`src/rtl/shift_register_pkg.sv`:
```
// -----------------------------------------------------------------------------
// shift_register_pkg
//   Constants and small helpers shared by the UART receive and transmit paths.
//
//   OVERSAMPLE       : oversample ticks per serial bit
//   MID_SAMPLE       : oversample count at which a bit is sampled (mid-bit)
//   DATA_BITS        : data bits per character
//   TICK_DIV_DEFAULT : system clocks per oversample tick (100 MHz / (9600*16))
// -----------------------------------------------------------------------------
package shift_register_pkg;

    localparam int unsigned OVERSAMPLE       = 16;
    localparam int unsigned DATA_BITS        = 8;
    localparam int unsigned TICK_DIV_DEFAULT = 651;

    // Counter widths derived from the constants above.
    localparam int unsigned OS_W      = $clog2(OVERSAMPLE);
    localparam int unsigned BIT_CNT_W = $clog2(DATA_BITS + 1);

    // The externally visible oversample count is one bit wider than needed;
    // the extra MSB is always zero.
    localparam int unsigned COUNT_W   = OS_W + 1;

    typedef logic [OS_W-1:0]      os_cnt_t;
    typedef logic [BIT_CNT_W-1:0] bit_cnt_t;
    typedef logic [DATA_BITS-1:0] data_t;

    localparam os_cnt_t  MID_SAMPLE = os_cnt_t'(7);
    localparam bit_cnt_t BITS_FULL  = bit_cnt_t'(DATA_BITS);
    localparam bit_cnt_t BITS_LAST  = bit_cnt_t'(DATA_BITS - 1);

    // LSB-first assembly: the newest bit enters at the MSB, so after
    // DATA_BITS shifts the first bit received sits in bit 0.
    function automatic data_t shift_lsb_first(input data_t cur, input logic bit_in);
        return {bit_in, cur[DATA_BITS-1:1]};
    endfunction

endpackage : shift_register_pkg

```
`src/rtl/shift_register_if.sv`:
```
// -----------------------------------------------------------------------------
// shift_register_if
//   Bundle between the RX control FSM (master) and the RX bit sampler /
//   deserializer (slave).
//
//   data_in  : serial RX line, already synchronized          (master -> slave)
//   sel      : shift enable, 1 while data bits are received  (master -> slave)
//   baud_clk : one-clk oversample tick                        (slave -> master)
//   shift_in : one-clk strobe when a bit is shifted in        (slave -> master)
//   done     : one-clk pulse when the last data bit lands     (slave -> master)
//   data_out : assembled byte, LSB first                      (slave -> master)
//   count    : oversample position inside the current bit     (slave -> master)
//   Count    : number of data bits captured, 0..DATA_BITS     (slave -> master)
// -----------------------------------------------------------------------------
interface shift_register_if import shift_register_pkg::*; ();

    logic                data_in;
    logic                sel;
    logic                baud_clk;
    logic                shift_in;
    logic                done;
    data_t               data_out;
    logic [COUNT_W-1:0]  count;
    bit_cnt_t            Count;

    modport master (
        output data_in,
        output sel,
        input  baud_clk,
        input  shift_in,
        input  done,
        input  data_out,
        input  count,
        input  Count
    );

    modport slave (
        input  data_in,
        input  sel,
        output baud_clk,
        output shift_in,
        output done,
        output data_out,
        output count,
        output Count
    );

endinterface : shift_register_if

```
`src/rtl/shift_register_baud_tick_gen.sv`:
```
// -----------------------------------------------------------------------------
// baud_tick_gen
//   Free-running divider that produces a one-clk oversample tick every
//   TICK_DIV system clocks. Shared between the UART RX and TX paths.
//
//   TICK_DIV : system clocks per tick, must be >= 2
//   clk      : system clock, rising edge
//   reset    : asynchronous, active-low reset
//   tick     : registered tick, high for the single clk after the divider
//              wraps; the first tick appears TICK_DIV clocks after reset
// -----------------------------------------------------------------------------
module baud_tick_gen import shift_register_pkg::*; #(
    parameter int unsigned TICK_DIV = TICK_DIV_DEFAULT
) (
    input  logic clk,
    input  logic reset,
    output logic tick
);

    localparam int unsigned DIV_W = $clog2(TICK_DIV);

    localparam logic [DIV_W-1:0] DIV_ZERO = DIV_W'(0);
    localparam logic [DIV_W-1:0] DIV_ONE  = DIV_W'(1);
    localparam logic [DIV_W-1:0] DIV_LAST = DIV_W'(TICK_DIV - 1);

    logic [DIV_W-1:0] div_r;
    logic             tick_r;
    logic             wrap_s;

    // Divider is on its final count this cycle and wraps at the next edge.
    always_comb begin
        wrap_s = 1'b0;
        if (div_r == DIV_LAST) begin
            wrap_s = 1'b1;
        end else begin
            wrap_s = 1'b0;
        end
    end

    // Divider counter and registered tick (tick lands in the wrap cycle).
    always_ff @(posedge clk or negedge reset) begin
        if (!reset) begin
            div_r  <= DIV_ZERO;
            tick_r <= 1'b0;
        end else if (wrap_s) begin
            div_r  <= DIV_ZERO;
            tick_r <= 1'b1;
        end else begin
            div_r  <= div_r + DIV_ONE;
            tick_r <= 1'b0;
        end
    end

    assign tick = tick_r;

endmodule : baud_tick_gen

```
`src/rtl/shift_register.sv`:
```
// -----------------------------------------------------------------------------
// shift_register
//   UART RX bit sampler and deserializer. Generates the 16x oversample tick,
//   and while sel is high samples the line at mid-bit, shifting DATA_BITS bits
//   LSB-first into data_out. done pulses with the final shift.
//
//   TICK_DIV : system clocks per oversample tick (>= 2)
//   clk      : system clock, rising edge
//   reset    : asynchronous, active-low reset
//   bus      : shift_register_if.slave (data_in, sel in; baud_clk, shift_in,
//              done, data_out, count, Count out) -- all outputs registered
//
//   Alignment: count = 0 is the first tick on which sel is seen high, so the
//   first sample happens on the 8th tick and the last on the 120th.
// -----------------------------------------------------------------------------
module shift_register import shift_register_pkg::*; #(
    parameter int unsigned TICK_DIV = TICK_DIV_DEFAULT
) (
    input  logic            clk,
    input  logic            reset,
    shift_register_if.slave bus
);

    logic     baud_clk_s;
    logic     sample_s;
    logic     last_s;

    os_cnt_t  os_cnt_r;
    bit_cnt_t bit_cnt_r;
    data_t    data_r;
    logic     shift_in_r;
    logic     done_r;

    baud_tick_gen #(
        .TICK_DIV (TICK_DIV)
    ) u_baud_tick_gen (
        .clk   (clk),
        .reset (reset),
        .tick  (baud_clk_s)
    );

    // Sample decision: an enabled tick at mid-bit while the byte has room.
    // A sel change coincident with a tick takes effect for that tick.
    always_comb begin
        sample_s = 1'b0;
        last_s   = 1'b0;
        if (bus.sel && baud_clk_s && (os_cnt_r == MID_SAMPLE) && (bit_cnt_r < BITS_FULL)) begin
            sample_s = 1'b1;
            last_s   = (bit_cnt_r == BITS_LAST);
        end else begin
            sample_s = 1'b0;
            last_s   = 1'b0;
        end
    end

    // Oversample/bit counters, shift register and strobes. Dropping sel
    // clears the counters (aborting any partial byte) but keeps data_r.
    always_ff @(posedge clk or negedge reset) begin
        if (!reset) begin
            os_cnt_r   <= os_cnt_t'(0);
            bit_cnt_r  <= bit_cnt_t'(0);
            data_r     <= data_t'(0);
            shift_in_r <= 1'b0;
            done_r     <= 1'b0;
        end else begin
            shift_in_r <= sample_s;
            done_r     <= last_s;
            if (!bus.sel) begin
                os_cnt_r  <= os_cnt_t'(0);
                bit_cnt_r <= bit_cnt_t'(0);
            end else if (baud_clk_s) begin
                // Natural 4-bit wrap gives 15 -> 0.
                os_cnt_r <= os_cnt_r + os_cnt_t'(1);
                if (sample_s) begin
                    data_r    <= shift_lsb_first(data_r, bus.data_in);
                    bit_cnt_r <= bit_cnt_r + bit_cnt_t'(1);
                end else begin
                    data_r    <= data_r;
                    bit_cnt_r <= bit_cnt_r;
                end
            end else begin
                os_cnt_r  <= os_cnt_r;
                bit_cnt_r <= bit_cnt_r;
            end
        end
    end

    assign bus.baud_clk = baud_clk_s;
    assign bus.shift_in = shift_in_r;
    assign bus.done     = done_r;
    assign bus.data_out = data_r;
    assign bus.count    = {1'b0, os_cnt_r};
    assign bus.Count    = bit_cnt_r;

endmodule : shift_register

```
`src/flat_wrapper.sv`:
```
// flat-port wrapper written by rule: the top's interface ports become plain ports
module shift_register_flat import shift_register_pkg::*;
#(
    parameter int unsigned TICK_DIV = TICK_DIV_DEFAULT
)
  (clk, reset, bus_data_in, bus_sel, bus_baud_clk, bus_shift_in, bus_done, bus_data_out, bus_count, bus_Count);
  shift_register_if bus_i ();
  input  logic clk;
  input  logic reset;
  input wire logic [$bits(bus_i.data_in)-1:0] bus_data_in;
  input wire logic [$bits(bus_i.sel)-1:0] bus_sel;
  output wire logic [$bits(bus_i.baud_clk)-1:0] bus_baud_clk;
  output wire logic [$bits(bus_i.shift_in)-1:0] bus_shift_in;
  output wire logic [$bits(bus_i.done)-1:0] bus_done;
  output wire logic [$bits(bus_i.data_out)-1:0] bus_data_out;
  output wire logic [$bits(bus_i.count)-1:0] bus_count;
  output wire logic [$bits(bus_i.Count)-1:0] bus_Count;
  assign bus_i.data_in = bus_data_in;
  assign bus_i.sel = bus_sel;
  assign bus_baud_clk = bus_i.baud_clk;
  assign bus_shift_in = bus_i.shift_in;
  assign bus_done = bus_i.done;
  assign bus_data_out = bus_i.data_out;
  assign bus_count = bus_i.count;
  assign bus_Count = bus_i.Count;
  shift_register #(.TICK_DIV(TICK_DIV)) u_core (.clk(clk), .reset(reset), .bus(bus_i));
endmodule
```
`config.mk`:
```
export PLATFORM = asap7
export DESIGN_NAME = shift_register_flat
export DESIGN_NICKNAME = d
export VERILOG_FILES = /design/src/rtl/shift_register_pkg.sv /design/src/rtl/shift_register_if.sv /design/src/rtl/shift_register_baud_tick_gen.sv /design/src/rtl/shift_register.sv /design/src/flat_wrapper.sv
export SDC_FILE = /design/constraint.sdc
export NUM_CORES = 1
export LEC_CHECK = 0
export ABC_AREA = 0
export BUFFER_PORTS_ARGS = -buffer_cell BUFx2_ASAP7_75t_R
export CAP_MARGIN = 40
export CORE_MARGIN = 0.5
export CORE_UTILIZATION = 56
export CORNER = BC
export DETAILED_ROUTE_END_ITERATION = 8
export PLACE_DENSITY = 0.85
export SYNTH_ARGS = -nofsm -noshare
export SYNTH_HDL_FRONTEND = slang
export SYNTH_SLANG_ARGS = --single-unit
```
`constraint.sdc`:
```
# times in ps, capacitances in fF
create_clock -name clk -period 190 [get_ports clk]
set_input_delay 0 -clock clk [delete_from_list [all_inputs] [get_ports clk]]
set_output_delay 0 -clock clk [all_outputs]
set_load 0.5 [all_outputs]
```
Word-level counts from Yosys, hierarchy flattened
Cells that the tools add are included.
- reduce and logical (&&, ||, !) cells: 5
- mux-type cells: 10
- eq/ne operators: 5
- $lt $le $gt $ge: 1
- add/subtract/negate cells: 3
- operator list (operator ; count):
    4-bit two-way mux ; 5
    10-bit by 1-bit adder with 10-bit output, second input constant ; 1
    10-bit == test, second input constant ; 1
    10-bit two-way mux ; 1
    4-bit by 1-bit adder with 4-bit output, second input constant ; 2
    4-bit by 3-bit == test with 1-bit output, second input constant ; 2
    4-bit less-than comparator, second input constant ; 1
    1-bit two-way mux ; 4
    2-bit by 1-bit inequality test with 1-bit output, second input constant ; 2
    1-bit logical AND ; 3
    3-bit AND reduction ; 1
    2-bit AND reduction ; 1
- register bits after elaboration: 29
- bits of input ports: 4
- logic and storage cells: 31

Depth between registers and ports, before layout
Gate-level depths: netlist of run 1.
- depth after elaboration: 7
- gate-level depth with buffers: 7
- depth with buffers taken out: 4

Hierarchy
A second synthesis of run 1 with hierarchy kept.
- cell total of the unflattened synthesis: 140
- area total of the unflattened synthesis: 20.981 µm²
- modules (own cells, without submodules) (module ; area an instance (µm²) ; seq. area each (µm²) ; cells an instance ; times used):
    shift_register ; 12.466 ; 6.823 ; 86 ; 1
    baud_tick_gen ; 8.515 ; 4.170 ; 54 ; 1

Worst setup path after synthesis of run 1
No wires, ideal clock.
- kind: register to register
- start: register u_core.u_baud_tick_gen.div_r[0]
- end: register u_core.u_baud_tick_gen.div_r[9]
- slack: 9.4 ps
- buffers on the path: 0
- required time: 175.2 ps
- library setup time: 14.8 ps
- stages on the path, launching flop included: 5
- period minus slack after synthesis: 180.6 ps
- arrival: 165.8 ps
- cells stage by stage: DFFASRHQNx1 > OR4x1 > OR4x2 > OAI21x1 > AND3x2
- cells in the longest elaborated chain, start to end: 3
- elaborated cells on any way between the ends: 4
- those cells by class: add/sub: 1; eq/ne: 1; mux: 2
- ends and longest elaborated chain (element ; line ; source):
    start, declared ; shift_register_baud_tick_gen.sv:26 ; logic [DIV_W-1:0] div_r;
    start signal, assigned ; shift_register_baud_tick_gen.sv:49 ; div_r <= div_r + DIV_ONE;
    branches (longest 2 deep; another with 10-bit by 1-bit adder with 10-bit output) ; - ;
    10-bit two-way mux (*) ; shift_register_baud_tick_gen.sv:45 ; end else if (wrap_s) begin
Mark *: on every way between the ends.
A chain may end at the register's enable or synchronous reset.

Worst setup path after layout of run 1
- start: register u_core.os_cnt_r[1]
- end: register u_core.bit_cnt_r[2] (netlist: u_core.bus.Count[2])
- cells in the longest elaborated chain, start to end: 6
- ends and longest elaborated chain (element ; line ; source):
    start, declared ; shift_register.sv:28 ; os_cnt_t os_cnt_r;
    start signal, assigned ; shift_register.sv:60 ; os_cnt_r <= os_cnt_t'(0);
    start signal, assigned ; shift_register.sv:69 ; os_cnt_r <= os_cnt_t'(0);
    start signal, assigned ; shift_register.sv:73 ; os_cnt_r <= os_cnt_r + os_cnt_t'(1);
    4-bit by 3-bit == test with 1-bit output ; shift_register.sv:47 ; if (bus.sel && baud_clk_s && (os_cnt_r == MID_SAMPLE) && (bit_cnt_r < BITS_FULL)) begin
    1-bit logical AND (2 in a row) ; shift_register.sv:47 ;
    1-bit two-way mux ; shift_register.sv:47 ;
    2-bit by 1-bit inequality test with 1-bit output (no source line) ; - ;
    2-bit AND reduction (no source line) ; - ;
    end signal, assigned ; shift_register.sv:61 ; bit_cnt_r <= bit_cnt_t'(0);
    end signal, assigned ; shift_register.sv:70 ; bit_cnt_r <= bit_cnt_t'(0);
    end signal, assigned ; shift_register.sv:76 ; bit_cnt_r <= bit_cnt_r + bit_cnt_t'(1);
    end, declared ; shift_register.sv:29 ; bit_cnt_t bit_cnt_r;
Every way passes these cells.

==> out/qor.csv, run 1 <==
stage,metric,value,unit
outcome,status,completed,
placement,port bufs,22,
routing,Starting DRT DRC Count,23,
sta,Clock Skew,3.78,ps
synthesis,Unique masters post-synth,30,
grt,vias in the first global route,1250,
critical_path,CP endpoint kind,flop,
final_layout,Ant. Diodes,0,
synthesis,share of the synthesized area in the top cell type,55.8,%
final_layout,Total Nets Final,197,
power,Seq pwr share,40.2,%
sta,highest clock rate,5490,MHz
critical_path,Critical-path top delay cell,OR5x2,
clock_tree,CTS root buf,BUFx2,
synthesis,Synth Instances,124,
sta,"Slew Viols, Final",0,
clock_tree,clk sink count,29,
sta,Rel. slew slack,70.9,%
critical_path,Worst Path Arrival,205,ps
sta,min cycle time layout,182,ps
job,Max Cap Violations,0,
routing,post-route ant nets,0,
critical_path,R2R Path End,u_core.bus.Count[2],
grt,largest net degree at the start of global routing,30,
routing,via count,1264,
sta,setup TNS,0,ps
synthesis,post-synth top area cell,DFFASRHQNx1,
critical_path,worst-path cell chain,OR4x2 > OR5x2 > XNOR2x1 > AND2x4,
routing,DR WL M4,23,um
critical_path,worst setup path category,flop to flop,
routing,Routed M2 length,105,um
synthesis,"flops & latches, synth",29,
routing,routed wl M3,154,um
placement,Post-DP HPWL,216,um
final_layout,area grow syn2layout,29.0,%
die,DIE WIDTH,6.93,um
clock_tree,Max Root-Sink Buffers,2,
power,PwrDens,14900,nW/um^2
synthesis,Post-synth top cells,"29 x DFFASRHQNx1, 24 x INVx1, 12 x NAND2x1",
critical_path,reg2reg setup slack,8,ps
critical_path,max incr delay on CP,50,ps
die,num ports,24,
final_layout,share of layout cells above drive strength 1,39.7,%
critical_path,startpoint types,flop,
sta,Least-Margin Pin Slew,93.1,ps
power,Peak supply drop,8.87,mV
power,Net Switching,0.000100,W
power,power share of the combinational group,7.6,%
synthesis,synthesized area per cell,0.159,um^2
clock_tree,PostCTS Resize Cnt,0,
die,core footprint,33.4,um^2
clock_tree,Skew-Pair Late Insertion Delay,38,ps
grt,first-pass GRT wire length,512,um
synthesis,sequential cell area fraction in the yosys report,55.8,%
routing,DRC violations left,0,
routing,post-DR vias/cell,5.36,
clock_tree,# hold bufs at CTS,8,
clock_tree,CTS tree,built,
sta,Hold Worst Slack,5.98,ps
grt,Total Routing Usage GR,8.39,%
synthesis,Mapped Area,19.7,um^2
hold_path,hold crit path type,primary input to asynchronous set/reset pin,
synthesis,"top cells by area, synth","DFFASRHQNx1 56%, INVx1 5.3%, NAND2x1 5.3%",
power,Lkg Pwr,12.4,nW
sta,Final Hold Fails,0,
placement,gpl congestion,0.472,
routing,1st-pass router iterations,2,
clock_tree,H-tree levels,2,
die,Die Y,6.93,um
routing,Total Wirelength,295,um
power,switching share of power,26.4,%
clock_tree,clk slew on worst S/H paths,22,ps
critical_path,Worst EP required,213,ps
sta,RSZ-0062 raised after global routing,false,
synthesis,Ys Warns,1,
grt,Overflow after GRT,0,
die,Cell Rows,21,
critical_path,launch point of the worst reg-to-reg path,u_core.os_cnt_r[1],
clock_tree,setup bufs post-CTS,0,
sta,post-route clock period utilization,95.9,%
routing,per-cell routed wire length,1.25,um
clock_tree,TritonCTS buffer count,5,
die,die area,48.0,um^2
synthesis,main flop type after synthesis,DFFASRHQNx1,
final_layout,Fill cells,152,
critical_path,CP max FO,6,
critical_path,number of cells on the worst reg-to-reg path,4,
power,Internal Dissipation,0.000279,W
sta,Setup-failing EPs final,0,
synthesis,most frequent cell after synthesis,DFFASRHQNx1,
die,Initial Util,59.0,%
synthesis,"Async S/R FF share, synth",100,%
power,clock share of power,52.2,%
## through the flow
stage                     std cells  cell area (um^2)  util (%)  total power [W]  worst slack, ps
after global routing            236              25.4      76.1         0.000389             4.25
after CTS                       236              25.4      76.1         0.000380             9.10
after floorplan                 152              20.9         -         0.000173             9.39
final                           236              25.4      76.1         0.000379             7.88
after detailed placement        220              23.9      71.6         0.000182             14.7
after global placement          220              23.9      71.6         0.000182             16.3
## cells in the final DEF, fill, tap and decap left out
cell | netlist | layout
BUFx2 | 1 | 35
DFFASRHQNx1 | 29 | 29
TIEHIx1 | 1 | 29
INVx1 | 24 | 24
NAND2x1 | 12 | 12
OA21x2 | 9 | 9
BUFx3 | 1 | 8
AND2x2 | 7 | 7
OAI21x1 | 5 | 5
OR3x1 | 5 | 5
AND3x1 | 5 | 5
XOR2x2 | 4 | 4
OR4x2 | 2 | 2
OR2x2 | 2 | 2
XNOR2x1 | 2 | 2
BUFx8 | 0 | 2
NOR2x1 | 1 | 1
AND5x1 | 1 | 1
AND4x1 | 1 | 1
OR4x1 | 1 | 1
OR5x2 | 1 | 1
NOR3x2 | 1 | 1
AND3x2 | 1 | 1
AO21x2 | 1 | 1
XNOR2x2 | 1 | 1
AND2x4 | 1 | 1
OR3x4 | 1 | 1
AO21x1 | 1 | 1
TIELOx1 | 1 | 1
BUFx12 | 0 | 1
## cell type report
cell class	instances	area (um^2)	share of cell area, %
Multi-Input combinational cell	65	7.00	27.5
Tap cell	42	1.22	4.82
Timing Repair Buffer	38	2.89	11.4
Sequential cell	29	11.0	43.3
Inverter	24	1.05	4.13
Clock buffer	8	0.948	3.73
Tie cell	30	1.31	5.16
## routing by layer
metal	global-route usage [%]	up-vias	share of wire (%)
M1	-	487	-
M4	4.51	23	7.8
M2	17.3	696	36
M6	0	0	0
M7	0	-	0
M5	3.06	0	3.7
M3	16.8	58	52
## power groups by stage
| stage | Clock, W | Combinational [W] | Sequential (W) |
|---|---|---|---|
| 2_1_floorplan | 0 | 0.0000159 | 0.000157 |
| 3_3_place_gp | 0 | 0.0000248 | 0.000157 |
| 3_5_place_dp | 0 | 0.0000249 | 0.000157 |
| 4_1_cts | 0.000198 | 0.0000286 | 0.000153 |
| 5_1_grt | 0.000206 | 0.0000306 | 0.000153 |
| 6_report | 0.000198 | 0.0000287 | 0.000152 |
## how the worst max path moves through the flow
stage / from / endpoint / slack, ps / cells after the start
3_5_place_dp: u_core.os_cnt_r[1] / u_core.bus.data_out[7] / 15 / 5
4_1_cts: u_core.os_cnt_r[1] / u_core.bus.Count[2] / 9 / 4
2_1_floorplan: u_core.u_baud_tick_gen.div_r[0] / u_core.u_baud_tick_gen.div_r[9] / 9 / 4
5_1_grt: u_core.os_cnt_r[1] / u_core.bus.data_out[7] / 4 / 5
3_3_place_gp: u_core.os_cnt_r[1] / u_core.bus.Count[2] / 16 / 4
6_report: u_core.os_cnt_r[1] / u_core.bus.Count[2] / 8 / 4
## critical path: cells and delay by family (launching register included)
kind | cells | cell delay, ps
AND/OR/NAND/NOR | 3 | 105
flip-flops | 1 | 49
XOR/XNOR | 1 | 13
## sequential cells by signal (all words and copies together) (netlist names)
name and flops:
u_core.bus.data_out 8, u_core.os_cnt_r 4, u_core.u_baud_tick_gen.div_r 10, u_core.u_baud_tick_gen.tick 1
u_core.bus.done 1, u_core.bus.Count 4, u_core.bus.shift_in 1
## cell families after synthesis
logic type | after synthesis | share of synthesized area [%]
simple gates | 42 | 21.1
flops | 29 | 55.8
buf+inv | 28 | 8.22
compound gates | 16 | 8.59
xor+xnor | 7 | 5.85
other cells | 2 | 0.444
No activity file was read; power rests on OpenSTA's default activity.
==> run 2, diff against run 1 <==
--- a/config.mk
+++ b/config.mk
@@ -11,6 +11,7 @@
 export CORE_MARGIN = 0.5
 export CORE_UTILIZATION = 56
 export CORNER = BC
+export CTS_BUF_LIST = BUFx16f_ASAP7_75t_R
 export DETAILED_ROUTE_END_ITERATION = 8
 export PLACE_DENSITY = 0.85
 export SYNTH_ARGS = -nofsm -noshare
==> run 2 against run 1 <==
- wire length grew 1.4%
- clock power grew 77%
- combinational power shrank 6%
- die area is the same
- sequential share of layout area shrank 0.90 points
- final area grew 2.1%
- core utilization grew 1.6 points
- critical path type unchanged
==> out/qor.csv, run 2 (synthesis results as in run 1) <==
stage,metric,value,unit,change
clock_tree,Max Root-Sink Buffers,2,,unchanged
final_layout,Total Nets Final,193,,-2.0%
die,Cell Rows,21,,unchanged
sta,min cycle time layout,179,ps,-2.70 ps
routing,DRC violations left,0,,unchanged
sta,Setup-failing EPs final,0,,unchanged
final_layout,largest register by flop count,u_core.u_baud_tick_gen.div_r,,
sta,highest clock rate,5570,MHz,+1.5%
final_layout,area grow syn2layout,31.8,%,
sta,Clock Skew,3.12,ps,-0.660 ps
placement,Post-DP HPWL,216,um,unchanged
sta,Least-Margin Pin Slew,90.5,ps,-2.59 ps
critical_path,CP max FO,16,,+10
placement,gpl congestion,0.472,,unchanged
outcome,status,completed,,
critical_path,Worst Path Arrival,196,ps,-9 ps
clock_tree,TritonCTS buffer count,5,,unchanged
grt,Total Routing Usage GR,8.49,%,+0.092 points
sta,setup TNS,0,ps,unchanged
final_layout,Fill cells,146,,-3.9%
final_layout,Ant. Diodes,0,,unchanged
routing,per-cell routed wire length,1.29,um,+3.1%
grt,first-pass GRT wire length,522,um,+2.0%
clock_tree,clk sink count,29,,unchanged
grt,largest net degree at the start of global routing,30,,unchanged
clock_tree,PostCTS Resize Cnt,0,,unchanged
routing,Starting DRT DRC Count,30,,+30%
power,Net Switching,0.000127,W,+27%
die,num ports,24,,unchanged
critical_path,CP endpoint kind,flop,,
sta,post-route clock period utilization,94.4,%,-1.4 points
critical_path,worst setup path category,flop to flop,,
die,Die Y,6.93,um,unchanged
final_layout,"non-filler cells, final",232,,-1.7%
final_layout,most frequent cells in the layout,"29 x DFFASRHQNx1, 29 x TIEHIx1, 26 x BUFx2, 24 x INVx1, 12 x NAND2x1",,
clock_tree,CTS root buf,BUFx16f,,
routing,via count,1261,,-0.24%
power,Peak supply drop,26.0,mV,+190%
power,total power,0.000533,W,+41%
sta,Hold Worst Slack,0.266,ps,-5.71 ps
sta,RSZ-0062 raised after global routing,false,,
die,Initial Util,59.0,%,unchanged
power,switching share of power,23.8,%,-2.6 points
placement,Post-Place Cells,220,,unchanged
grt,Overflow after GRT,0,,unchanged
placement,port bufs,22,,unchanged
sta,"Slew Viols, Final",0,,unchanged
power,power share of the combinational group,5.1,%,-2.5 points
power,Seq pwr share,29.0,%,-11 points
final_layout,fin util,77.8,%,+1.6 points
clock_tree,H-tree levels,2,,unchanged
die,core footprint,33.4,um^2,unchanged
clock_tree,# hold bufs at CTS,4,,-4
routing,post-DR vias/cell,5.44,,+1.5%
clock_tree,Skew-Pair Late Insertion Delay,32,ps,-5 ps
grt,vias in the first global route,1249,,-0.080%
sta,Final Hold Fails,0,,unchanged
hold_path,hold crit path type,primary input to flop,,
routing,post-route ant nets,0,,unchanged
power,Lkg Pwr,13.2,nW,+6.5%
critical_path,Worst EP required,207,ps,-7 ps
routing,1st-pass router iterations,3,,+1
job,Max Cap Violations,0,,unchanged
clock_tree,setup bufs post-CTS,0,,unchanged
clock_tree,CTS tree,built,,
power,PwrDens,20500,nW/um^2,+38%
final_layout,max FFs per register,10,,unchanged
critical_path,startpoint types,flop,,
final_layout,share of layout cells above drive strength 1,38.4,%,-1.3 points
power,Internal Dissipation,0.000406,W,+45%
power,clock share of power,65.9,%,+14 points
die,die area,48.0,um^2,unchanged
die,DIE WIDTH,6.93,um,unchanged
sta,Rel. slew slack,71.7,%,+0.81 points
routing,Total Wirelength,299,um,+1.4%
clock_tree,clk slew on worst S/H paths,8,ps,-15 ps
run 2: changes by cell type in the layout (fill, tap and decap cells not counted), sizes merged:
cell / previous run / this run
BUF: 46 / 39
INV: 24 / 27
run 2: critical path, cell delays in order, from the launching register on:
cell and delay, ps:
DFFASRHQNx1 44, OR4x2 40, OR3x1 23, BUFx3 23, INVx1 14, OA21x2 17
run 2: final timing paths:
path,slack [ps],depth (start not counted),endpoint,startpoint
max,11,5,u_core.bus.data_out[7],u_core.os_cnt_r[1]
min,0.3,3,u_core.bus.Count[1],bus_sel
max reg2reg,11,5,u_core.bus.data_out[7],u_core.os_cnt_r[1]
min reg2reg,44,1,u_core.bus.done,u_core.bus.Count[2]
max in group asynchronous,165,3,u_core.u_baud_tick_gen.div_r[4],reset
min in group asynchronous,6,3,u_core.bus.shift_in,reset
run 2: layout make-up:
| type | instances | area [um^2] | area share, % |
|---|---|---|---|
| clock buffer | 5 | 1.60 | 6.18 |
| clock inverter | 3 | 0.175 | 0.674 |
| inverter | 24 | 1.05 | 4.04 |
| multi-input combinational | 65 | 7.00 | 27.0 |
| sequential | 29 | 11.0 | 42.4 |
| tap | 42 | 1.22 | 4.72 |
| tie | 30 | 1.31 | 5.06 |
| timing repair buffer | 34 | 2.60 | 10.0 |
run 2: per-layer routing:
metal	vias up	GRT usage [%]	wire, um
M7	-	0	0
M6	0	0	0
M5	0	3.87	14
M4	22	3.30	23
M3	65	17.4	158
M2	695	17.5	103
M1	479	-	-
run 2: power by group through the flow:
| stage | registers, W | clock network (W) | logic (W) |
|---|---|---|---|
| finish | 0.000155 | 0.000351 | 0.0000269 |
| global route | 0.000155 | 0.000360 | 0.0000289 |
| CTS | 0.000155 | 0.000353 | 0.0000269 |
| detailed placement | 0.000157 | 0 | 0.0000249 |
| global placement | 0.000157 | 0 | 0.0000248 |
| floorplan | 0.000157 | 0 | 0.0000159 |
run 2: per-stage QoR:
stage | area, um^2 | setup slack [ps]
2_1_floorplan | 20.9 | 9.39
3_5_place_dp | 23.9 | 14.7
3_3_place_gp | 23.9 | 16.3
5_1_grt | 26.0 | 7.30
4_1_cts | 26.0 | 13.4
6_report | 26.0 | 10.6
